This design was run with a modified .lib file in place of the original IHP SG13G2 PDK's. Gate delays, capacitances and power were changed (see the excerpt below), so these are not the results of the original IHP SG13G2. The PDK's .lef, .gds and wire RC files are unchanged.

==> src/rtl/debounce_pkg.sv <==
// Shared switch timing constants for a 12 MHz core clock, with widths, plus a width-fit helper.
// Pure constants and a function: no latency, no flow control.
package debounce_pkg;
    localparam int DEBOUNCE_20MS   = 240000;
    localparam int DEBOUNCE_20MS_W = 18;
    localparam int REPEAT_500MS    = 6000000;
    localparam int REPEAT_500MS_W  = 23;
    localparam int REPEAT_100MS    = 1200000;
    localparam int REPEAT_100MS_W  = 21;

    // True when an unsigned counter of 'width' bits can represent 'value'.
    function automatic bit fits_width(input int width, input longint value);
        if (width >= 63) begin
            return 1'b1;
        end
        return (longint'(1) << width) > value;
    endfunction
endpackage

==> src/rtl/debounce_channel.sv <==
// One switch: synchroniser, debounced level, press/release pulses and auto-repeat train.
// Latency SYNC_STAGES+DEBOUNCE_LIMIT cycles pin-to-level; free-running, no backpressure.
module debounce_channel #(
    parameter int SYNC_STAGES    = 2,
    parameter int DEBOUNCE_LIMIT = 240000,
    parameter int DEBOUNCE_SIZE  = 18,
    parameter int REPEAT_DELAY   = 6000000,
    parameter int REPEAT_PERIOD  = 1200000,
    parameter int REPEAT_SIZE    = 23
) (
    input  logic clk,
    input  logic resetn,
    input  logic switch_in,
    output logic switch_out,
    output logic rise,
    output logic fall,
    output logic auto_repeat
);
    localparam logic [DEBOUNCE_SIZE-1:0] CNT_LAST = DEBOUNCE_SIZE'(DEBOUNCE_LIMIT - 1);

    logic [SYNC_STAGES-1:0]   sync_q;
    logic [DEBOUNCE_SIZE-1:0] cnt;
    logic                     st;
    logic                     s;
    logic                     accept;

    assign s          = sync_q[SYNC_STAGES-1];
    assign accept     = (s != st) && (cnt == CNT_LAST);
    assign switch_out = st;

    always_ff @(posedge clk) begin
        if (!resetn) begin
            sync_q <= '0;
            cnt    <= '0;
            st     <= 1'b0;
            rise   <= 1'b0;
            fall   <= 1'b0;
        end else begin
            sync_q <= {sync_q[SYNC_STAGES-2:0], switch_in};
            rise   <= 1'b0;
            fall   <= 1'b0;
            if (s == st) begin
                cnt <= '0;
            end else if (accept) begin
                st   <= s;
                cnt  <= '0;
                rise <= s;
                fall <= !s;
            end else begin
                cnt <= cnt + 1'b1;
            end
        end
    end

    if (REPEAT_PERIOD != 0) begin : g_repeat
        localparam logic [REPEAT_SIZE-1:0] DELAY_LAST  = REPEAT_SIZE'(REPEAT_DELAY - 1);
        localparam logic [REPEAT_SIZE-1:0] PERIOD_LAST = REPEAT_SIZE'(REPEAT_PERIOD - 1);

        logic [REPEAT_SIZE-1:0] rc;
        logic                   first;
        logic                   pulse;

        // A release being accepted this edge pre-empts any repeat due on the same edge.
        always_ff @(posedge clk) begin
            if (!resetn) begin
                rc    <= '0;
                first <= 1'b0;
                pulse <= 1'b0;
            end else begin
                pulse <= 1'b0;
                if (accept && s) begin
                    rc    <= '0;
                    first <= 1'b1;
                end else if (!st || accept) begin
                    rc <= '0;
                end else if (rc == (first ? DELAY_LAST : PERIOD_LAST)) begin
                    pulse <= 1'b1;
                    rc    <= '0;
                    first <= 1'b0;
                end else begin
                    rc <= rc + 1'b1;
                end
            end
        end

        assign auto_repeat = pulse;
    end else begin : g_no_repeat
        assign auto_repeat = 1'b0;
    end
endmodule

==> src/rtl/debounce_multi.sv <==
// Multi-channel switch debouncer with per-channel edge/repeat pulses and a combined event flag.
// Level/pulse latency SYNC_STAGES+DEBOUNCE_LIMIT, any_event one cycle later; no backpressure.
module debounce_multi
    import debounce_pkg::*;
#(
    parameter int CHANNELS       = 4,
    parameter int SYNC_STAGES    = 2,
    parameter int DEBOUNCE_LIMIT = DEBOUNCE_20MS,
    parameter int DEBOUNCE_SIZE  = DEBOUNCE_20MS_W,
    parameter int REPEAT_DELAY   = REPEAT_500MS,
    parameter int REPEAT_PERIOD  = REPEAT_100MS,
    parameter int REPEAT_SIZE    = REPEAT_500MS_W
) (
    input  logic                clk,
    input  logic                resetn,
    input  logic [CHANNELS-1:0] switch_in,
    output logic [CHANNELS-1:0] switch_out,
    output logic [CHANNELS-1:0] rise,
    output logic [CHANNELS-1:0] fall,
    output logic [CHANNELS-1:0] auto_repeat,
    output logic                any_event
);
    localparam int REPEAT_MAX = (REPEAT_DELAY > REPEAT_PERIOD) ? REPEAT_DELAY : REPEAT_PERIOD;

    if (DEBOUNCE_LIMIT < 1) begin : g_bad_limit
        $error("DEBOUNCE_LIMIT must be at least 1");
    end
    if (SYNC_STAGES < 2) begin : g_bad_sync
        $error("SYNC_STAGES must be at least 2");
    end
    if (!fits_width(DEBOUNCE_SIZE, longint'(DEBOUNCE_LIMIT))) begin : g_bad_dsize
        $error("DEBOUNCE_SIZE too small for DEBOUNCE_LIMIT");
    end
    if (REPEAT_PERIOD != 0 && (REPEAT_DELAY < 1 || !fits_width(REPEAT_SIZE, longint'(REPEAT_MAX)))) begin : g_bad_rsize
        $error("REPEAT_SIZE too small, or REPEAT_DELAY zero with auto-repeat enabled");
    end

    for (genvar i = 0; i < CHANNELS; i++) begin : g_ch
        debounce_channel #(
            .SYNC_STAGES   (SYNC_STAGES),
            .DEBOUNCE_LIMIT(DEBOUNCE_LIMIT),
            .DEBOUNCE_SIZE (DEBOUNCE_SIZE),
            .REPEAT_DELAY  (REPEAT_DELAY),
            .REPEAT_PERIOD (REPEAT_PERIOD),
            .REPEAT_SIZE   (REPEAT_SIZE)
        ) u_ch (
            .clk        (clk),
            .resetn     (resetn),
            .switch_in  (switch_in[i]),
            .switch_out (switch_out[i]),
            .rise       (rise[i]),
            .fall       (fall[i]),
            .auto_repeat(auto_repeat[i])
        );
    end

    always_ff @(posedge clk) begin
        if (!resetn) begin
            any_event <= 1'b0;
        end else begin
            any_event <= |{rise, fall, auto_repeat};
        end
    end
endmodule
==> config.mk <==
export PLATFORM = ihp-sg13g2
export DESIGN_NAME = debounce_multi
export DESIGN_NICKNAME = d
export VERILOG_FILES = /design/src/rtl/debounce_pkg.sv /design/src/rtl/debounce_channel.sv /design/src/rtl/debounce_multi.sv
export SDC_FILE = /design/constraint.sdc
export NUM_CORES = 1
export LEC_CHECK = 0
export BUFFER_PORTS_ARGS = -buffer_cell sg13g2_buf_2
export CORE_MARGIN = 30
export CORE_UTILIZATION = 35
export CTS_BUF_LIST = sg13g2_buf_4 sg13g2_buf_8
export DETAILED_ROUTE_END_ITERATION = 7
export LIB_FILES = /design/modified/sg13g2_stdcell_typ_1p20V_25C.lib
export SLEW_MARGIN = 20
export SYNTH_ARGS = -nofsm -noshare
export SYNTH_HDL_FRONTEND = slang
export SYNTH_SLANG_ARGS = --single-unit
==> constraint.sdc <==
create_clock -name clk -period 1.7 [get_ports clk]
set_clock_uncertainty 0.1 [all_clocks]
set_input_delay 0.17 -clock clk [delete_from_list [all_inputs] [get_ports clk]]
set_output_delay 0.17 -clock clk [all_outputs]
set_load 0.03 [all_outputs]
==> ihp-sg13g2_excerpts/config.mk <==
# From ihp-sg13g2/config.mk (excerpt)
# A value set with ?= is a default, which the design's own settings replace.
export DONT_USE_CELLS += \
sg13g2_lgcp_1 \
sg13g2_sighold \
sg13g2_slgcp_1 \
sg13g2_dfrbp_2
export IO_PLACER_V ?= Metal2
export IO_PLACER_H ?= Metal3
export MIN_ROUTING_LAYER    ?= Metal2
export MAX_ROUTING_LAYER    ?= Metal5
==> ihp-sg13g2_excerpts/tech.lef <==
# From ihp-sg13g2/lef/sg13g2_tech.lef (excerpt)
LAYER Metal1
  TYPE ROUTING ;
  DIRECTION HORIZONTAL ;
  PITCH 0.42 ;
  WIDTH 0.16 ;
END Metal1
LAYER Metal2
  TYPE ROUTING ;
  DIRECTION VERTICAL ;
  PITCH 0.48 ;
  WIDTH 0.20 ;
END Metal2
LAYER Metal3
  TYPE ROUTING ;
  DIRECTION HORIZONTAL ;
  PITCH 0.42 ;
  WIDTH 0.20 ;
END Metal3
LAYER Metal4
  TYPE ROUTING ;
  DIRECTION VERTICAL ;
  PITCH 0.48 ;
  WIDTH 0.20 ;
END Metal4
LAYER Metal5
  TYPE ROUTING ;
  DIRECTION HORIZONTAL ;
  PITCH 0.42 ;
  WIDTH 0.20 ;
END Metal5
# From ihp-sg13g2/lef/sg13g2_stdcell.lef (excerpt)
SITE CoreSite
  CLASS CORE ;
  SIZE 0.48 BY 3.78 ;
END CoreSite
==> ihp-sg13g2_excerpts/setRC.tcl <==
# From ihp-sg13g2/setRC.tcl (excerpt)
# Resistance in kohm and capacitance in pF, per um of wire. Final timing uses extracted values instead.
set_layer_rc -layer Metal2 -resistance 2.53519E-03 -capacitance 1.69121E-04
set_layer_rc -layer Metal3 -resistance 1.54329E-03 -capacitance 1.82832E-04
set_layer_rc -layer Metal4 -resistance 6.31424E-04 -capacitance 1.66454E-04
set_layer_rc -layer Metal5 -resistance 6.84051E-04 -capacitance 8.57431E-05
set_wire_rc -signal -resistance 2.07259E-03 -capacitance 1.73072E-04
set_wire_rc -clock -resistance 2.48603E-03 -capacitance 1.44812E-04
==> ihp-sg13g2_excerpts/modified/cells.lib <==
/* modified .lib: these are not the original PDK's values */
/* Excerpt of the modified library that the flow read. It holds, for a selection of cell families,
   the type with the most total area after synthesis (run 1). It also covers part of the worst setup
   path after layout (run 1). Some of that path's arcs have their delay table, with only the index
   points near the path's slews and loads. Further tables are examples, with their first few index
   points only. Everything else is left out. */
/* /design/modified/sg13g2_stdcell_typ_1p20V_25C.lib (modified) */
library (sg13g2_stdcell_typ_1p20V_25C) {
  delay_model : table_lookup;
  capacitive_load_unit (1,pf);
  leakage_power_unit : "1pW";
  time_unit : "1ns";
  voltage_unit : "1V";
  nom_voltage : 1.2;
  power_lut_template (POWER_7x7ds1) {
    variable_1 : input_transition_time;
    variable_2 : total_output_net_capacitance;
  }
  lu_table_template (TIMING_DELAY_7x7ds1) {
    variable_1 : input_net_transition;
    variable_2 : total_output_net_capacitance;
  }
  power_lut_template (passive_POWER_7x1ds1) {
    variable_1 : input_transition_time;
  }
  cell (sg13g2_a21oi_1) {
    area : 9.072;
    cell_leakage_power : 188.887;
    pin (Y) {
      direction : "output";
      function : "!((A1*A2)+B1)";
      timing () {
        related_pin : "A1";
        timing_sense : negative_unate;
        timing_type : combinational;
        cell_rise (TIMING_DELAY_7x7ds1) {
          index_1 ("0.0186, 0.0966, 0.174");
          index_2 ("0.001, 0.0234");
          values ( \
            "0.0295534, 0.112583", \
            "0.0457681, 0.133032", \
            "0.0546441, 0.150225" \
          );
        }
      }
    }
    pin (A1) {
      direction : "input";
      capacitance : 0.00440032;
    }
    pin (A2) {
      direction : "input";
      capacitance : 0.00445226;
    }
    pin (B1) {
      direction : "input";
      capacitance : 0.0042023;
    }
  }
  cell (sg13g2_and4_1) {
    area : 14.5152;
    cell_leakage_power : 270.398;
    pin (X) {
      direction : "output";
      function : "(A*B*C*D)";
      timing () {
        related_pin : "C";
        timing_sense : positive_unate;
        timing_type : combinational;
        cell_rise (TIMING_DELAY_7x7ds1) {
          index_1 ("0.0186, 0.0966, 0.174");
          index_2 ("0.001, 0.0234");
          values ( \
            "0.108542, 0.175114", \
            "0.131188, 0.197991", \
            "0.148449, 0.21617" \
          );
        }
      }
    }
    pin (A) {
      direction : "input";
      capacitance : 0.00258305;
    }
    pin (B) {
      direction : "input";
      capacitance : 0.00272041;
    }
    pin (C) {
      direction : "input";
      capacitance : 0.0027154;
    }
    pin (D) {
      direction : "input";
      capacitance : 0.00272407;
    }
  }
  cell (sg13g2_buf_1) {
    area : 7.2576;
    cell_leakage_power : 227.253;
    pin (X) {
      direction : "output";
      function : "A";
    }
    pin (A) {
      direction : "input";
      capacitance : 0.00339508;
    }
  }
  cell (sg13g2_buf_2) {
    area : 9.072;
    pin (X) {
      direction : "output";
      function : "A";
      timing () {
        related_pin : "A";
        timing_sense : positive_unate;
        timing_type : combinational;
        cell_fall (TIMING_DELAY_7x7ds1) {
          index_1 ("0.0966, 0.174");
          index_2 ("0.001, 0.0468, 0.078");
          values ( \
            "0.104142, 0.171359, 0.209048", \
            "0.129665, 0.19892, 0.236773" \
          );
        }
      }
    }
    pin (A) {
      direction : "input";
      capacitance : 0.00392889;
    }
  }
  cell (sg13g2_buf_8) {
    area : 23.5872;
    pin (X) {
      direction : "output";
      function : "A";
      timing () {
        related_pin : "A";
        timing_sense : positive_unate;
        timing_type : combinational;
        cell_rise (TIMING_DELAY_7x7ds1) {
          index_1 ("0.0966, 0.174");
          index_2 ("0.001, 0.1872, 0.312");
          values ( \
            "0.100236, 0.179434, 0.226212", \
            "0.126555, 0.207854, 0.254532" \
          );
        }
      }
    }
    pin (A) {
      direction : "input";
      capacitance : 0.0128487;
    }
  }
  cell (sg13g2_dfrbpq_1) {
    area : 48.9888;
    cell_leakage_power : 566.673;
    pin (Q) {
      direction : "output";
      function : "IQ";
      timing () {
        related_pin : "CLK";
        timing_sense : non_unate;
        timing_type : rising_edge;
        cell_rise (TIMING_DELAY_7x7ds1) {
          index_1 ("0.0186, 0.0966, 0.174");
          index_2 ("0.0234, 0.039");
          values ( \
            "0.237065, 0.283413", \
            "0.277881, 0.324353", \
            "0.305218, 0.351678" \
          );
        }
      }
    }
    pin (CLK) {
      direction : "input";
      capacitance : 0.00407143;
      internal_power () {
        rise_power (passive_POWER_7x1ds1) {
          index_1 ("0.0186, 0.0966");
          values ( \
            "0.0125934, 0.012153" \
          );
        }
      }
    }
    pin (D) {
      direction : "input";
      capacitance : 0.00208684;
    }
    pin (RESET_B) {
      direction : "input";
      capacitance : 0.00747739;
    }
    ff (IQ,IQN) {
      clear : "RESET_B'";
      clocked_on : "CLK";
      next_state : "D";
    }
  }
  cell (sg13g2_inv_1) {
    area : 5.4432;
    cell_leakage_power : 79.384;
    pin (Y) {
      direction : "output";
      function : "!(A)";
      timing () {
        related_pin : "A";
        timing_sense : negative_unate;
        timing_type : combinational;
        cell_rise (TIMING_DELAY_7x7ds1) {
          index_1 ("0.0186, 0.0966");
          index_2 ("0.001, 0.0234");
          values ( \
            "0.0141896, 0.0585789", \
            "0.027485, 0.0878915" \
          );
        }
      }
    }
    pin (A) {
      direction : "input";
      capacitance : 0.00401443;
    }
  }
  cell (sg13g2_nand3b_1) {
    area : 12.7008;
    pin (Y) {
      direction : "output";
      function : "!(!A_N*B*C)";
      timing () {
        related_pin : "A_N";
        timing_sense : positive_unate;
        timing_type : combinational;
        cell_rise (TIMING_DELAY_7x7ds1) {
          index_1 ("0.0186, 0.0966, 0.174");
          index_2 ("0.001, 0.0234, 0.039");
          values ( \
            "0.0636932, 0.13862, 0.188885", \
            "0.102483, 0.178144, 0.228578", \
            "0.127116, 0.20329, 0.253792" \
          );
        }
      }
    }
    pin (A_N) {
      direction : "input";
      capacitance : 0.00266707;
    }
    pin (B) {
      direction : "input";
      capacitance : 0.00356771;
    }
    pin (C) {
      direction : "input";
      capacitance : 0.00358781;
    }
  }
  cell (sg13g2_nand4_1) {
    area : 10.8864;
    cell_leakage_power : 127.285;
    pin (Y) {
      direction : "output";
      function : "!(A*B*C*D)";
    }
    pin (A) {
      direction : "input";
      capacitance : 0.00344524;
    }
    pin (B) {
      direction : "input";
      capacitance : 0.00361241;
    }
    pin (C) {
      direction : "input";
      capacitance : 0.00363488;
    }
    pin (D) {
      direction : "input";
      capacitance : 0.00359921;
    }
  }
  cell (sg13g2_nor3_1) {
    area : 9.072;
    cell_leakage_power : 106.494;
    pin (Y) {
      direction : "output";
      function : "!(A+B+C)";
      timing () {
        related_pin : "B";
        timing_sense : negative_unate;
        timing_type : combinational;
        cell_fall (TIMING_DELAY_7x7ds1) {
          index_1 ("0.0186, 0.0966");
          index_2 ("0.001, 0.0234");
          values ( \
            "0.0235298, 0.0660572", \
            "0.0477561, 0.106137" \
          );
        }
      }
      internal_power () {
        related_pin : "C";
        rise_power (POWER_7x7ds1) {
          index_1 ("0.0186, 0.0966");
          index_2 ("0.001, 0.0234, 0.039");
          values ( \
            "0.00370559, 0.0041132, 0.00410518", \
            "0.00353719, 0.00384558, 0.0038644" \
          );
        }
      }
    }
    pin (A) {
      direction : "input";
      capacitance : 0.00319164;
    }
    pin (B) {
      direction : "input";
      capacitance : 0.0032036;
    }
    pin (C) {
      direction : "input";
      capacitance : 0.00307269;
    }
  }
  cell (sg13g2_o21ai_1) {
    area : 9.072;
    cell_leakage_power : 214.022;
    pin (Y) {
      direction : "output";
      function : "!((A1+A2)*B1)";
      timing () {
        related_pin : "A1";
        timing_sense : negative_unate;
        timing_type : combinational;
        cell_rise (TIMING_DELAY_7x7ds1) {
          index_1 ("0.0186, 0.0966");
          index_2 ("0.001, 0.0234");
          values ( \
            "0.0487943, 0.163248", \
            "0.0696043, 0.186903" \
          );
        }
      }
    }
    pin (A1) {
      direction : "input";
      capacitance : 0.0043493;
    }
    pin (A2) {
      direction : "input";
      capacitance : 0.00430937;
    }
    pin (B1) {
      direction : "input";
      capacitance : 0.00414042;
    }
  }
  cell (sg13g2_or4_1) {
    area : 14.5152;
    cell_leakage_power : 284.21;
    pin (X) {
      direction : "output";
      function : "(A+B+C+D)";
      timing () {
        related_pin : "A";
        timing_sense : positive_unate;
        timing_type : combinational;
        cell_rise (TIMING_DELAY_7x7ds1) {
          index_1 ("0.0186, 0.0966");
          index_2 ("0.001, 0.0234, 0.039");
          values ( \
            "0.0641725, 0.130331, 0.172307", \
            "0.105098, 0.171112, 0.213102" \
          );
        }
      }
    }
    pin (A) {
      direction : "input";
      capacitance : 0.00258785;
    }
    pin (B) {
      direction : "input";
      capacitance : 0.00249715;
    }
    pin (C) {
      direction : "input";
      capacitance : 0.00246439;
    }
    pin (D) {
      direction : "input";
      capacitance : 0.00238229;
    }
  }
  cell (sg13g2_tiehi) {
    area : 7.2576;
    cell_leakage_power : 96.9704;
    pin (L_HI) {
      direction : "output";
      function : "1";
    }
  }
  cell (sg13g2_xor2_1) {
    area : 14.5152;
    cell_leakage_power : 375.179;
    pin (X) {
      direction : "output";
      function : "(A^B)";
      timing () {
        related_pin : "A";
        timing_sense : non_unate;
        timing_type : combinational;
        cell_rise (TIMING_DELAY_7x7ds1) {
          index_1 ("0.0186, 0.0966");
          index_2 ("0.001, 0.0234");
          values ( \
            "0.0669479, 0.21736", \
            "0.0995671, 0.255094" \
          );
        }
      }
      internal_power () {
        related_pin : "B";
        rise_power (POWER_7x7ds1) {
          index_1 ("0.0186, 0.0966, 0.174");
          index_2 ("0.001, 0.0234");
          values ( \
            "0.00801527, 0.00754299", \
            "0.00722923, 0.00716661", \
            "0.00705366, 0.00707755" \
          );
        }
      }
    }
    pin (A) {
      direction : "input";
      capacitance : 0.00597508;
    }
    pin (B) {
      direction : "input";
      capacitance : 0.00534103;
    }
  }
}
Results with the modified .lib:
* Word-level counts from Yosys, hierarchy flattened *
Cells that the tools add are included.

storage, ports and cells
  bits in registers = 193
  bits in latches = 0
  RAM bits = 0
  bits in read-only memories = 0
  input port bits = 6
  output and inout bits = 17
  memories = 0

cells by class
  add/sub/neg operators = 8
  multipliers = 0
  div/mod/pow operators = 0
  order comparisons = 0
  equality and inequality tests = 20
  shift-type cells = 0
  multiplexer cells = 20
  bitwise operators = 9
  reduce and logical (&&, ||, !) cells = 49

operators by type and width
  operator                 number
  $add A23 B1 Y23 const B  4
  $eq A23 B23 Y1           4
  $mux W23                 4
  $add A18 B1 Y18 const B  4
  $eq A18 B18 Y1 const B   4
  $reduce_or A3 Y1         12
  $mux W1                  16
  $reduce_and A2 Y1        8
  $reduce_or A4 Y1         4
  $reduce_or A12 Y1        1
  $not A1 Y1               9
  $logic_and A1 B1 Y1      8
  $logic_not A1 Y1         8
  $ne A2 B1 Y1 const B     4
  $reduce_bool A2 Y1       4
  $eq A1 B1 Y1             4
  $logic_or A1 B1 Y1       4
  $ne A1 B1 Y1             4

* Longest topological paths before layout *
Gate-level depths: netlist (run 1).

  depth in word-level cells = 5
  depth in mapped cells = 9
  gate-level depth less buffers = 5

* Hierarchy *
From an unflattened synthesis (run 1), not the netlist that was laid out.

second synthesis, totals
  cells, all modules = 986
  area total of the unflattened synthesis = 17557.9 um2

modules (own cells, without submodules)
  module                               instances  cells an instance  area an instance (um2)
  debounce_channel (g_ch[0].u_ch ...)  3          242                4316.5
  debounce_channel (g_ch[3].u_ch)      1          253                4468.8
  debounce_multi                       1          7                  139.7

* Least setup slack after synthesis (run 1) *
OpenSTA, ideal clock, no wires.

  path kind = register to register
  from = register g_ch[0].u_ch.cnt[1]
  to = register g_ch[0].u_ch.g_repeat.rc[4]
  arrival time = 1.291 ns
  required time = 1.470 ns
  setup slack = 0.179 ns
  cell stages (with the launch flop) = 10
  buffers on the path = 4
  cells stage by stage = dfrbpq_1 -> nand4_1 -> buf_1 -> nor4_1 -> and4_1 -> buf_1 -> nand3b_1 -> buf_1 -> buf_2 -> nor3_1

on the way
  word-level cells in the longest chain between the ends = 4
  elaborated cells between the ends (all ways) = 5
  those cells by class = eq/ne (1); reduce/logical (4)

RTL lines
  what                                                       line                                            text
  start, declared                                            debounce_channel.sv:22                          logic [DEBOUNCE_SIZE-1:0] cnt;
  start signal, assigned                                     debounce_channel.sv:50                          cnt <= cnt + 1'b1;
  $eq A18 B18 Y1 (*)                                         debounce_channel.sv:28                          assign accept = (s != st) && (cnt == CNT_LAST);
  $logic_and A1 B1 Y1 (*)                                    debounce_channel.sv:28
  $logic_or A1 B1 Y1 or $logic_and A1 B1 Y1 (tied branches)  debounce_channel.sv:74, debounce_channel.sv:71
  $reduce_or A4 Y1 (no line) (*)                             n/a
  end signal, assigned                                       debounce_channel.sv:81                          rc <= rc + 1'b1;
  end, declared                                              debounce_channel.sv:59                          logic [REPEAT_SIZE-1:0] rc;

Every way passes the cells marked *; elsewhere a longest branch is shown, timed or not.
A chain may end at the register's enable or synchronous reset.

* Worst setup path after layout (run 1) *
  from = register g_ch[0].u_ch.cnt[0]
  to = register g_ch[0].u_ch.g_repeat.rc[20]

Same word-level chain as after synthesis.

* Use of the excerpt's cells after synthesis (run 1) *
cells by type
  cell type         number  total area (um2)
  dfrbpq_1          193     9454.8
  xor2_1            100     1451.5
  nor3_1            109     988.8
  nand4_1           60      653.2
  buf_1             38      275.8
  and4_1            17      246.8
  inv_1             35      190.5
  buf_8             8       188.7
  buf_2             17      154.2
  a21oi_1           6       54.4
  nand3b_1          4       50.8
  o21ai_1           5       45.4
  or4_1             2       29.0
  tiehi             1       7.3
  other types (18)  387     3757.6
  all cells         982     17548.8

* Slew, load and delay along the final worst setup path (run 1) *
With extracted wires. A load is pins plus wire; the timer also models wire resistance, so a delay can differ from the table's value at that load.

launch
  path kind = register to register
  launch clock arrival = 0.3830 ns

arcs
  cell type  timing arc  edge in and out  wire delay to the input (ns)  input transition (ns)  load (pF)  arc delay (ns)
  dfrbpq_1   CLK -> Q    rise -> rise     0.0000                        0.0338                 0.0252     0.2502
  nand4_1    A -> Y      rise -> fall     0.0002                        0.1159                 0.0060     0.1514
  buf_2      A -> X      fall -> fall     0.0001                        0.1298                 0.0310     0.1594
  nor4_1     B -> Y      fall -> rise     0.0005                        0.0659                 0.0073     0.1736
  and4_1     C -> X      rise -> rise     0.0001                        0.1720                 0.0142     0.1879
  nand3b_1   A_N -> Y    rise -> rise     0.0002                        0.0660                 0.0101     0.1178
  buf_1      A -> X      rise -> rise     0.0001                        0.0951                 0.0266     0.1685
  buf_8      A -> X      rise -> rise     0.0004                        0.1229                 0.0372     0.1244
  nor3_1     B -> Y      rise -> fall     0.0009                        0.0377                 0.0037     0.0350

at the end point
  arrival time = 1.7537 ns
  required time = 1.8510 ns
  setup slack = 0.0974 ns

Results with the modified .lib:
==> results.txt, run 1 <==
- For this block, the initial DRC count from the detailed router was 228.
- Height of the die: 284 µm
- The first detailed-routing pass took 4 iterations.
- Actual slew at the worst max-slew pin: 0.359 ns
- Entering global routing, the biggest net connects 17 pins.
- Data arrives at the worst endpoint at 1.75 ns.
- After synthesis the cells add up to 17500 µm².
- The placed instances occupy a cell area of 19200 µm².
* Max stage delay cell, worst path: sg13g2_dfrbpq_1
- The initial utilization of the core area, before any placement, comes to 35.2%.
* Setup slack after layout: 0.0974 ns
- Synthesized flop and latch total: 193
* Sequential share of power: 66.3%
* Sw frac: 16.5%
- The flow inserted 0 tap cells.
- Clock group share of total power: 32.6%
- Derived from the worst setup path, the maximum achievable clock frequency is 624 MHz.
* Number of max-fanout violations in the final report: 1
* Worst hold path class: in2reg
- The smallest clock period supported by the final layout is computed as 1.60 ns.
- First-pass GRT wire length: 43.1 mm
- In the final design database the tool counted 1283 nets.
- Layout cell share with drive strength beyond 1: 8.93%
* Die X-Extent: 284 µm
* Fin Setup TNS: 0 ns
- The number of failing hold endpoints at the final stage came to 0.
* Via count of the first global-routing pass: 7198
* Critical path required time: 1.85 ns
- The final route contains 7038 vias.
* Number of clock buffers inserted by TritonCTS: 49
- Detailed-routing wirelength on Metal2: 14.5 mm
- The library cells used most frequently in the layout, excluding fill and tap cells, are sg13g2_dfrbpq_1 (193), sg13g2_tiehi (193), sg13g2_nor3_1 (108), sg13g2_xor2_1 (100), sg13g2_nor2_1 (99).
- Worst hold path startpoint: resetn
- Internal power component: 8.83 mW
- Worst hold slack after final layout: 0.0307 ns
* Port Buffers: 22
- Average size of a mapped cell: 17.9 µm²
- Cell-by-cell listing of the critical path: nand4_1, buf_2, nor4_1, and4_1, nand3b_1, buf_1, buf_8, nor3_1
- After synthesis, flip-flops and latches occupy 53.9% of the total area.
- The final count of pins violating max slew is 0.
* Number of diodes added for antenna fixing: 0
- Summed over all nets, wire length on Metal3 after detailed routing comes to 11.1 mm.
* Startpoint of the most critical register-to-register path: g_ch[0].u_ch.cnt[0]
* Type of element launching the critical path: register
* Post-route fraction of the period consumed by the critical path: 94.3%
- Counting every instance in the synthesized netlist gives 982.
- Setup violations remaining at the end of the flow were counted as 0.
* Crit Path Category: reg2reg
- The number of antenna violations at the first check in global routing was 0.
* Htree depth: 5
- After detailed routing, the average wire length per cell comes to 20.6 µm.
- With fillers left out, the area of the finished cells amounts to 20500 µm².
- Antenna-violating nets left: 0
- Number of design rule violations left after detail routing: 0
- For this design the total switching power over the nets is 1.75 mW.
- Summed over all layers, the global routing overflow is 0.
* Worst slew margin relative to its limit: 85.7%
- HPWL reported at the end of detailed placement: 19.6 mm
- The clock passes through at most 3 buffers.
* Number of sinks handled by clock tree synthesis: 193
- Post-route core utilization: 41.2%
* Area growth from synthesis to final layout: 17.0%
- The floorplan has 59 rows.
- The worst setup path is captured at a register.
* Count of distinct cell types in the synthesized netlist: 32
- The congestion estimate from routability-driven global placement came to 0.467.
- Die outline area: 80600 µm²
- The final reports fail on fanout limit.
- Max-cap violations in this run came to 0.
- TritonCTS built the clock tree.
- Root buffer cell: sg13g2_buf_8
- Power density over the cells: 515 nW/µm²
* Wire length on Metal4: 567 µm
- Number of I/O pins: 23
* Clk slew on worst S/H paths: 0.04 ns
- Core area: 49900 µm²
- The share of total power dissipated in combinational logic is 1.1%.
- For this run, the number of Yosys warnings is 1.
- Via/cell ratio: 5.52
* Worst setup path startpoint: g_ch[0].u_ch.cnt[0]
* Delay of the slowest cell on the worst path: 0.25 ns
- Drt total wl: 26.2 mm
- Static leakage: 3170 nW
* Max Fanout on Critical Path: 8
- The flow ran to the end, but the final reports show violations.
- Worst slack after detailed placement: 0.0117 ns
* Overall global routing resource usage: 4.33%
- For the worst-skew pair, the clock arrives at the later sink with an insertion delay of 0.38 ns.
- VDD IR max: 0.00778 V
[stage by stage]
step	std cells	total power, mW
finish	1276	10.6
floorplan	1174	7.18
global placement	1210	7.19
CTS	1264	10.6
global route	1276	10.8
detailed placement	1210	7.19
[synthesized netlist by cell type, drive strengths merged]
| cell | instances | share of area (%) |
|---|---|---|
| a21o | 1 | 0.072 |
| a21oi | 6 | 0.31 |
| a221oi | 3 | 0.25 |
| a22oi | 1 | 0.062 |
| and2 | 26 | 1.3 |
| and3 | 8 | 0.58 |
| and4 | 18 | 1.5 |
| buf | 69 | 4.0 |
| dfrbpq | 193 | 54 |
| inv | 35 | 1.1 |
| nand2 | 68 | 2.8 |
| nand2b | 4 | 0.21 |
| nand3 | 57 | 2.9 |
| nand3b | 4 | 0.29 |
| nand4 | 60 | 3.7 |
| nor2 | 101 | 4.2 |
| nor2b | 11 | 0.57 |
| nor3 | 112 | 5.9 |
| nor4 | 35 | 2.4 |
| o21ai | 5 | 0.26 |
| or2 | 2 | 0.10 |
| or4 | 2 | 0.17 |
| tiehi | 1 | 0.041 |
| xnor2 | 60 | 5.0 |
| xor2 | 100 | 8.3 |
[path summary, 6_finish.rpt]
path | depth (start not counted) | end | slack (ns)
worst max-delay path | 8 | g_ch[0].u_ch.g_repeat.rc[20] | 0.1
worst min-delay path | 3 | g_ch[0].u_ch.sync_q[0] | 0.03
worst max register to register | 8 | g_ch[0].u_ch.g_repeat.rc[20] | 0.1
worst min register to register | 1 | g_ch[3].u_ch.sync_q[1] | 0.17
[repair_timing]
| action | CTS | global route |
|---|---|---|
| setup buffers | 0 | 12 |
| endpoints found under the hold margin | 4 | 0 |
| cloned | 0 | 0 |
| gates resized for setup | 0 | 6 |
| pin swaps | 1 | 9 |
| setup endpoints to repair | 4 | 87 |
| hold buffers | 4 | 0 |
[power by group through the flow]
stage               registers [mW]  clock network, mW  logic (mW)
CTS                           7.01               3.51       0.108
floorplan                     7.09                  0      0.0881
finish                        7.02               3.45       0.115
detailed placement            7.09                  0       0.103
global placement              7.09                  0       0.102
global route                  7.01               3.69       0.132
[per-layer routing]
metal,vias to the layer above,share of wire [%],track usage [%]
Metal5,-,0,0
Metal4,0,2.2,0.0106
Metal3,126,42,6.89
Metal2,3010,55,10.8
Metal1,3902,-,-
[worst max-delay path, delay by kind of cell, from the launching register on]
| family | cells | cell delay [ns] |
|---|---|---|
| buffers and inverters | 3 | 0.45 |
| flip-flops | 1 | 0.25 |
| AND/OR/NAND/NOR | 5 | 0.66 |
[area by class of cell]
type                    instances  area, µm²
repair buffers                121       1110
tie cells                     193       1400
fillers                      3027      29400
multi-input cells             684       7220
inverters                      35        191
flip-flops and latches        193       9450
clock buffers                  49       1160
clock inverters                 1       5.44
[flip-flops by register name (all words and copies together), names as in the netlist]
name	flops
any_event	1
g_ch.u_ch.g_repeat.first	4
g_ch.u_ch.switch_out	4
g_ch.u_ch.auto_repeat	4
g_ch.u_ch.sync_q	8
g_ch.u_ch.rise	4
g_ch.u_ch.g_repeat.rc	92
g_ch.u_ch.cnt	72
g_ch.u_ch.fall	4
[logic make-up after synthesis]
logic type	share of synthesized area, %
AOI/OAI and AO/OA	0.951
xor gates and xnor gates	13.2
buffers and inverters	5.11
DFF	53.9
other	0.0414
and+or+nand+nor	26.8
(Power assumes the default switching activity.)
==> inputs of run 2 (changes only) <==
--- a/config.mk
+++ b/config.mk
@@ -6,6 +6,7 @@
 export NUM_CORES = 1
 export LEC_CHECK = 0
 export BUFFER_PORTS_ARGS = -buffer_cell sg13g2_buf_2
+export CORE_ASPECT_RATIO = 0.5
 export CORE_MARGIN = 30
 export CORE_UTILIZATION = 35
 export CTS_BUF_LIST = sg13g2_buf_4 sg13g2_buf_8
Results with the modified .lib:
==> results.txt, run 2 (synthesized netlist as in run 1, its figures left out) <==
* Maximum number of pins on one net before global-route repair: 17
- Most frequent CP cell: sg13g2_nand4_1
- Delay of the slowest cell on the worst path: 0.34 ns
- Die outline area: 82200 µm²
- Via count of the first global-routing pass: 7176
- Number of clock buffers inserted by TritonCTS: 49
- Counting every sink on the clock net gives 193.
- The design received a total of 0 well taps at floorplan.
- Sw frac: 16.3%
* Port Buffers: 22
* Post-route fraction of the period consumed by the critical path: 92.6%
- Via/cell ratio: 5.54
- Max cap viols: 0
* Overall global routing resource usage: 3.98%
- STA classifies the critical path endpoint as a register.
* First-pass GRT wire length: 41.8 mm
- Max stage delay cell, worst path: sg13g2_nor4_1
- Adding up every negative setup slack in the final design gives 0 ns.
- Htree depth: 5
- After detailed routing, the wire length on Metal2 is 14.9 mm.
- The number of buffers and inverters on the critical path is 1.
- The number of max-fanout violations in the final report was 1.
- Core area: 49000 µm²
- Max Fanout on Critical Path: 5
- Effective utilization at floorplan: 35.8%
- Max Slew Vio Count: 0
- Detailed routing inserted a total of 7000 vias.
* Starting DRC count in detailed routing: 275
- Relative to the synthesized area, the layout overhead comes to 16.2%.
* Max Fclk: 635 MHz
- The number of antenna violations at the first check in global routing is 0.
- Metal3 routed wirelength: 9.87 mm
- Sw Pwr: 1.72 mW
- Placed cell area: 19000 µm²
- Power share of the combinational group: 1.1%
- Final setup violation count: 0
- In the routed design, unresolved DRC markers number 0.
- Register bank with the most flops: g_ch.u_ch.g_repeat.rc
* Net count, final: 1271
- Counting along the longest clock path gives a buffer depth of 3.
* Hold Fails Final Rpt: 0
* Type of element launching the critical path: register
- Top Registers: g_ch.u_ch.g_repeat.rc x92, g_ch.u_ch.cnt x72, g_ch.u_ch.sync_q x8
* Drt total wl: 25.1 mm
- The critical path goes through nand4_1, buf_2, nor4_1, nand4_1, xor2_1, nor2_1.
- Among cell families on the critical path, the largest total delay comes from simple AND/OR/NAND/NOR gates.
- Max FFs per register: 92
- The tightest min-delay check is of the in2reg type.
- Number of I/O pins: 23
- Number of diodes added for antenna fixing: 0
- In this run the remaining antenna-violating nets after routing total 0.
- Critical path required time: 1.84 ns
- Violations in the final reports: fanout limit
- # fillers: 2980
- Subtracting the final worst setup slack from the clock period gives 1.57 ns.
- Setup repair after global routing left no endpoint under its margin.
* Final GP Congestion: 0.453
- Of the cells placed in the final design, the portion with a size suffix greater than 1 is 8.62%.
- Clock latency at the later pin of the worst-skew pair: 0.38 ns
- Static leakage: 3080 nW
- Data arrival time of the critical path: 1.72 ns
- For the pin with the worst max-slew slack, the measured transition is 0.386 ns.
- GR Overflow Total: 0
* DR pass1 iterations: 4
* Commonest cells after routing, fill and taps aside: sg13g2_dfrbpq_1 (193), sg13g2_tiehi (193), sg13g2_nor3_1 (108), sg13g2_xor2_1 (100), sg13g2_nor2_1 (98)
- In the detailed route, the total length drawn on Metal4 is 333 µm.
* Result of the run: finished, violations left
- Measured against its own limit, the worst slew margin works out to 84.6%.
- Reg2Reg Setup Slack: 0.13 ns
- After detailed routing, the average wire length per cell comes to 19.8 µm.
- Across the VDD grid, the largest voltage drop is 0.00633 V.
- In this run the vertical extent of the chip is 218 µm.
* Crit Path Category: reg2reg
- Area of all placed cells without fillers: 20400 µm²
* Clock tree from TritonCTS: built
- Clock group share of total power: 32.4%
- Root buffer cell: sg13g2_buf_8
- Clock-pin slew was measured on the worst setup and hold paths at 0.03 ns.
- For this design the ratio of total power to cell area is 517 nW/µm².
- Sequential share of power: 66.5%
- HPWL reported at the end of detailed placement: 18.7 mm
- Die X-Extent: 377 µm
* Placement row count: 41
- Cell internal power was estimated by the tool at 8.83 mW.
## run 2: changes by cell type in the layout (fill, tap and decap cells not counted), sizes merged
| cell | previous run | this run |
|---|---|---|
| dlygate4sd3 | 4 | 6 |
| buf | 166 | 152 |
## run 2: through the flow
| stage | setup slack [ns] | hold slack, ns | total power [mW] | instances | utilization (%) |
|---|---|---|---|---|---|
| 6_report | 0.126 | 0.0706 | 10.6 | 1264 | 41.6 |
| 5_1_grt | 0.00187 | 0.0755 | 10.8 | 1264 | 41.6 |
| 4_1_cts | 0.0365 | 0.0574 | 10.6 | 1256 | 41.4 |
| 3_5_place_dp | -0.0239 | 0.154 | 7.19 | 1198 | 38.8 |
| 3_3_place_gp | 0.0397 | 0.156 | 7.19 | 1198 | 38.8 |
| 2_1_floorplan | 0.179 | 0.152 | 7.18 | 1174 | - |
## run 2: metal layers
layer / part of all wire, % / vias up / global-route usage [%]
Metal2: 59 / 3032 / 10.4
Metal1: - / 3879 / -
Metal3: 39 / 87 / 5.98
Metal4: 1.3 / 2 / 0
Metal5: 0 / - / 0
## run 2: final timing paths
kind,to,startpoint,cells after the start
min reg2reg,g_ch[1].u_ch.sync_q[1],g_ch[1].u_ch.sync_q[0],1
min,g_ch[1].u_ch.switch_out,resetn,3
max,g_ch[1].u_ch.cnt[13],g_ch[1].u_ch.cnt[0],6
max reg2reg,g_ch[1].u_ch.cnt[13],g_ch[1].u_ch.cnt[0],6
## run 2: power groups by stage
stage	logic [mW]	registers (mW)	clock network, mW
after global routing	0.131	7.01	3.68
after global placement	0.0994	7.09	0
after CTS	0.108	7.01	3.49
after detailed placement	0.100	7.09	0
after floorplan	0.0881	7.09	0
final	0.115	7.02	3.42
## run 2: what timing repair did
| action | in CTS | in global routing |
|---|---|---|
| cloned | 0 | 0 |
| pin swaps | 1 | 12 |
| setup buffers | 2 | 8 |
| endpoints found under the setup margin | 8 | 110 |
| resized for setup | 0 | 8 |
| hold buffers | 6 | 0 |
| hold endpoints to repair | 4 | 0 |
## run 2: worst min-delay path: cells and delay by family
kind	cells	cell delay, ns
AOI/OAI and AO/OA	1	0.05
buffers and inverters	1	0.14
and+or+nand+nor	1	0.15
## run 2: final cells by class
class	instances	area (µm²)	area share, %
timing repair buffer	109	983	4.82
tie	193	1400	6.87
sequential	193	9450	46.4
clock inverter	1	5.44	0.0267
multi-input combinational	684	7200	35.3
inverter	35	191	0.934
clock buffer	49	1160	5.67
==> inputs of run 3 (changes only) <==
--- a/config.mk
+++ b/config.mk
@@ -15,4 +15,5 @@
 export SLEW_MARGIN = 20
 export SYNTH_ARGS = -nofsm -noshare
 export SYNTH_HDL_FRONTEND = slang
+export SYNTH_HIERARCHICAL = 1
 export SYNTH_SLANG_ARGS = --single-unit
Results with the modified .lib:
==> results.txt, run 3 <==
- Metal3 track demand over resource in global routing: 6.14%
- Height of the die: 218 µm
- After synthesis the cells add up to 17600 µm².
* Power density over the cells: 514 nW/µm²
* Top Registers: g_ch.u_ch/g_repeat.rc x92, g_ch.u_ch/cnt x72, g_ch.u_ch/sync_q x8
* Flip-flop cell with the highest count after synthesis: sg13g2_dfrbpq_1
- Number of diodes added for antenna fixing: 0
* Number of max-fanout violations in the final report: 1
* Sw Pwr: 1.78 mW
- Dividing the final minimum period by the clock period gives 94.3%.
* Sw frac: 16.8%
* GR Overflow Total: 0
* Htree depth: 5
* Delay of the slowest cell on the worst path: 0.34 ns
* Actual slew at the worst max-slew pin: 0.353 ns
* Root buffer cell: sg13g2_buf_8
- Maximum count of clock buffers along a single path: 3
- At the worst endpoint, the required time is 1.84 ns.
- In this run the tool buffered the top-level ports with 22 buffer cells.
- Layout cell share with drive strength beyond 1: 8.86%
- Count of distinct cell types in the synthesized netlist: 34
* Hold Fails Final Rpt: 0
* Most frequent cells after synthesis: sg13g2_dfrbpq_1 (193), sg13g2_nor2_1 (120), sg13g2_xor2_1 (91), sg13g2_nor3_1 (87), sg13g2_nand2_1 (71)
- Max cap viols: 0
- Average size of a mapped cell: 17.8 µm²
- Endpoint class of the critical path: register
- Final setup violation count: 0
* Area of all placed cells without fillers: 20700 µm²
* Number of design rule violations left after detail routing: 0
- Crit Path Category: reg2reg
* Antenna-violating nets left: 0
- The share of total power dissipated in the clock network is 32.8%.
- Starting DRC count in detailed routing: 285
- TritonCTS built the clock tree.
- The library cell used most frequently in the layout, excluding fill and tap cells, is sg13g2_tiehi.
* Proportion of synthesized chip area in sequential cells: 53.8%
* Worst slew margin relative to its limit: 85.9%
- Type of element launching the critical path: register
* Number of vias after detailed routing: 7212
- Overall global routing resource usage: 4.02%
- Final routed wire length divided by cell count: 19.6 µm
* Final GP Congestion: 0.453
* Number of clock buffers inserted by TritonCTS: 49
- In this run the critical register-to-register path is launched from g_ch[1].u_ch/g_repeat.rc[12].
* Die outline area: 82300 µm²
- Maximum number of pins on one net before global-route repair: 17
* Number of I/O pins: 23
* Number of sinks handled by clock tree synthesis: 193
- The first global-routing pass estimated 42.2 mm of wire.
* Cell-by-cell listing of the critical path: nand4_1, nor4_2, buf_1, nand2_1, xor2_1, nor3_1
* Result of the run: finished, violations left
* # fillers: 2941
- The final layout contains routed wiring with a total length of 25.5 mm.
- Clock-pin slew was measured on the worst setup and hold paths at 0.03 ns.
- YS warnings: 7
* Worst hold path class: reg2reg
- Internal power comes to 8.83 mW.
- Metal2 is the most crowded layer.
- Together, buffers and inverters on the worst path number 1.
* Via count of the first global-routing pass: 7262
- For this floorplan the total number of well-tap instances is 0.
- Register bank with the most flops: g_ch.u_ch/g_repeat.rc
* Placed cell area: 19300 µm²
- In this design, the largest share of critical-path delay is due to simple AND/OR/NAND/NOR gates.
* Violations in the final reports: fanout limit
- After floorplanning, the core was sized to cover 49000 µm².
- HPWL reported at the end of detailed placement: 18.6 mm
* Metal2 global-route usage: 10.4%
- In this run, flip-flops and latches consume 66.1% of the power.
- Reg2Reg Setup Slack: 0.1 ns
- The share of total power dissipated in combinational logic is 1.1%.
- STA puts the critical path data arrival time at 1.74 ns.
- In the layout the commonest cells are sg13g2_tiehi (193), sg13g2_dfrbpq_1 (190), sg13g2_nor2_1 (120), sg13g2_xor2_1 (91), sg13g2_nor3_1 (87).
* Worst setup path startpoint: g_ch[1].u_ch/g_repeat.rc[12]
- Via/cell ratio: 5.56
* Static leakage: 3060 nW
* Min Clock Period, post-route: 1.60 ns
- End point of the critical path: g_ch[1].u_ch/g_repeat.rc[15]
- Effective utilization at floorplan: 35.8%
- The worst register-to-register path ends at g_ch[1].u_ch/g_repeat.rc[15].
- Before antenna repair, the detailed router went through 4 iterations.
- The area growth from synthesis to layout is 17.6%.
- Fraction of synthesized cell area taken by the top area cell type: 53.8%
* R2R depth: 6
* Die X-Extent: 377 µm
- Derived from the worst setup path, the maximum achievable clock frequency is 624 MHz.
* Max FFs per register: 92
- VDD IR max: 0.00658 V
- The final count of pins violating max slew came to 0.
- The number of antenna violations at the first check in global routing is 0.
- After the last flow step, the layout net total stands at 1305.
- Along the worst path, the maximum fanout reaches 7.
- Number of cells on the critical path: 6
* Clock latency at the later pin of the worst-skew pair: 0.38 ns
- Counting every instance in the synthesized netlist gives 986.
* Placement row count: 41
- In the global route stage, Metal4 resource usage came out at 0%.
- In the post-synthesis netlist, the cell with the most instances is sg13g2_dfrbpq_1.
- Leading post-synthesis cells by cell area: sg13g2_dfrbpq_1 (54%), sg13g2_xor2_1 (7.5%), sg13g2_nor2_1 (5.0%)
- Max stage delay cell, worst path: sg13g2_nor4_2
- Cell accounting for the most synthesized area: sg13g2_dfrbpq_1
- Synthesized flop and latch total: 193
* Total power of the final layout: 10.6 mW
[run 3: cell count changes after synthesis, moves of 17 or more]
cell            delta
sg13g2_buf_1      -28
sg13g2_a21oi_1    +22
sg13g2_nor3_1     -22
sg13g2_nor2_1     +21
sg13g2_o21ai_1    +17
[run 3: metal layers]
layer	vias up	routed length [µm]
Metal5	-	0
Metal4	0	239
Metal3	60	10300
Metal2	3174	14900
Metal1	3978	-
[run 3: worst min path at each step]
stage                                 startpoint                      end  slack, ns  depth (start not counted)
after CTS                 g_ch[0].u_ch/sync_q[0]   g_ch[0].u_ch/sync_q[1]       0.16                          1
after global routing      g_ch[0].u_ch/sync_q[0]   g_ch[0].u_ch/sync_q[1]       0.17                          1
after detailed placement  g_ch[0].u_ch/sync_q[0]   g_ch[0].u_ch/sync_q[1]       0.16                          1
after floorplan                           resetn  g_ch[0].u_ch/switch_out       0.15                          2
final                     g_ch[0].u_ch/sync_q[0]   g_ch[0].u_ch/sync_q[1]       0.16                          1
after global placement    g_ch[1].u_ch/sync_q[0]   g_ch[1].u_ch/sync_q[1]       0.15                          1
[run 3: power groups by stage]
stage | registers [mW] | logic, mW | clock network [mW]
after global placement | 7.09 | 0.0968 | 0
after detailed placement | 7.09 | 0.0974 | 0
after global routing | 7.01 | 0.129 | 3.73
final | 7.02 | 0.113 | 3.48
after floorplan | 7.09 | 0.0834 | 0
after CTS | 7.01 | 0.105 | 3.55
[run 3: final cells by class]
type,instances,area [µm²],share of cell area (%)
Clock buffer,49,1160,5.60
Clock inverter,1,5.44,0.0264
Inverter,36,196,0.949
Multi-Input combinational cell,721,7490,36.2
Sequential cell,193,9460,45.8
Tie cell,193,1400,6.78
Timing Repair Buffer,105,951,4.60
[run 3: cell families (layout without fill, tap and decap cells)]
| group | Yosys count | in the layout | share of synthesized area [%] |
|---|---|---|---|
| AO/OA/AOI/OAI | 56 | 56 | 3.06 |
| XOR/XNOR | 143 | 143 | 11.8 |
| buffers and inverters | 67 | 191 | 3.30 |
| flip-flops | 193 | 193 | 53.8 |
| multiplexers | 1 | 1 | 0.103 |
| other | 5 | 193 | 0.207 |
| AND/OR/NAND/NOR | 521 | 521 | 27.7 |
[run 3: what timing repair did]
action | CTS | global route
setup endpoints to repair | 0 | 91
resized for setup | 0 | 11
hold endpoints to repair | 9 | 0
hold buffers | 6 | 0
setup buffers | 0 | 15
[run 3: stage by stage]
stage | hold slack (ns) | utilization, % | setup WS [ns] | instances | TNS, ns
CTS | 0.160 | 41.8 | 0.0359 | 1283 | 0
floorplan | 0.147 | - | 0.0356 | 1174 | 0
finish | 0.163 | 42.1 | 0.0967 | 1298 | 0
global placement | 0.154 | 39.3 | 0.0831 | 1227 | 0
detailed placement | 0.158 | 39.3 | 0.0361 | 1227 | 0
global route | 0.174 | 42.1 | -0.0261 | 1298 | -0.0411
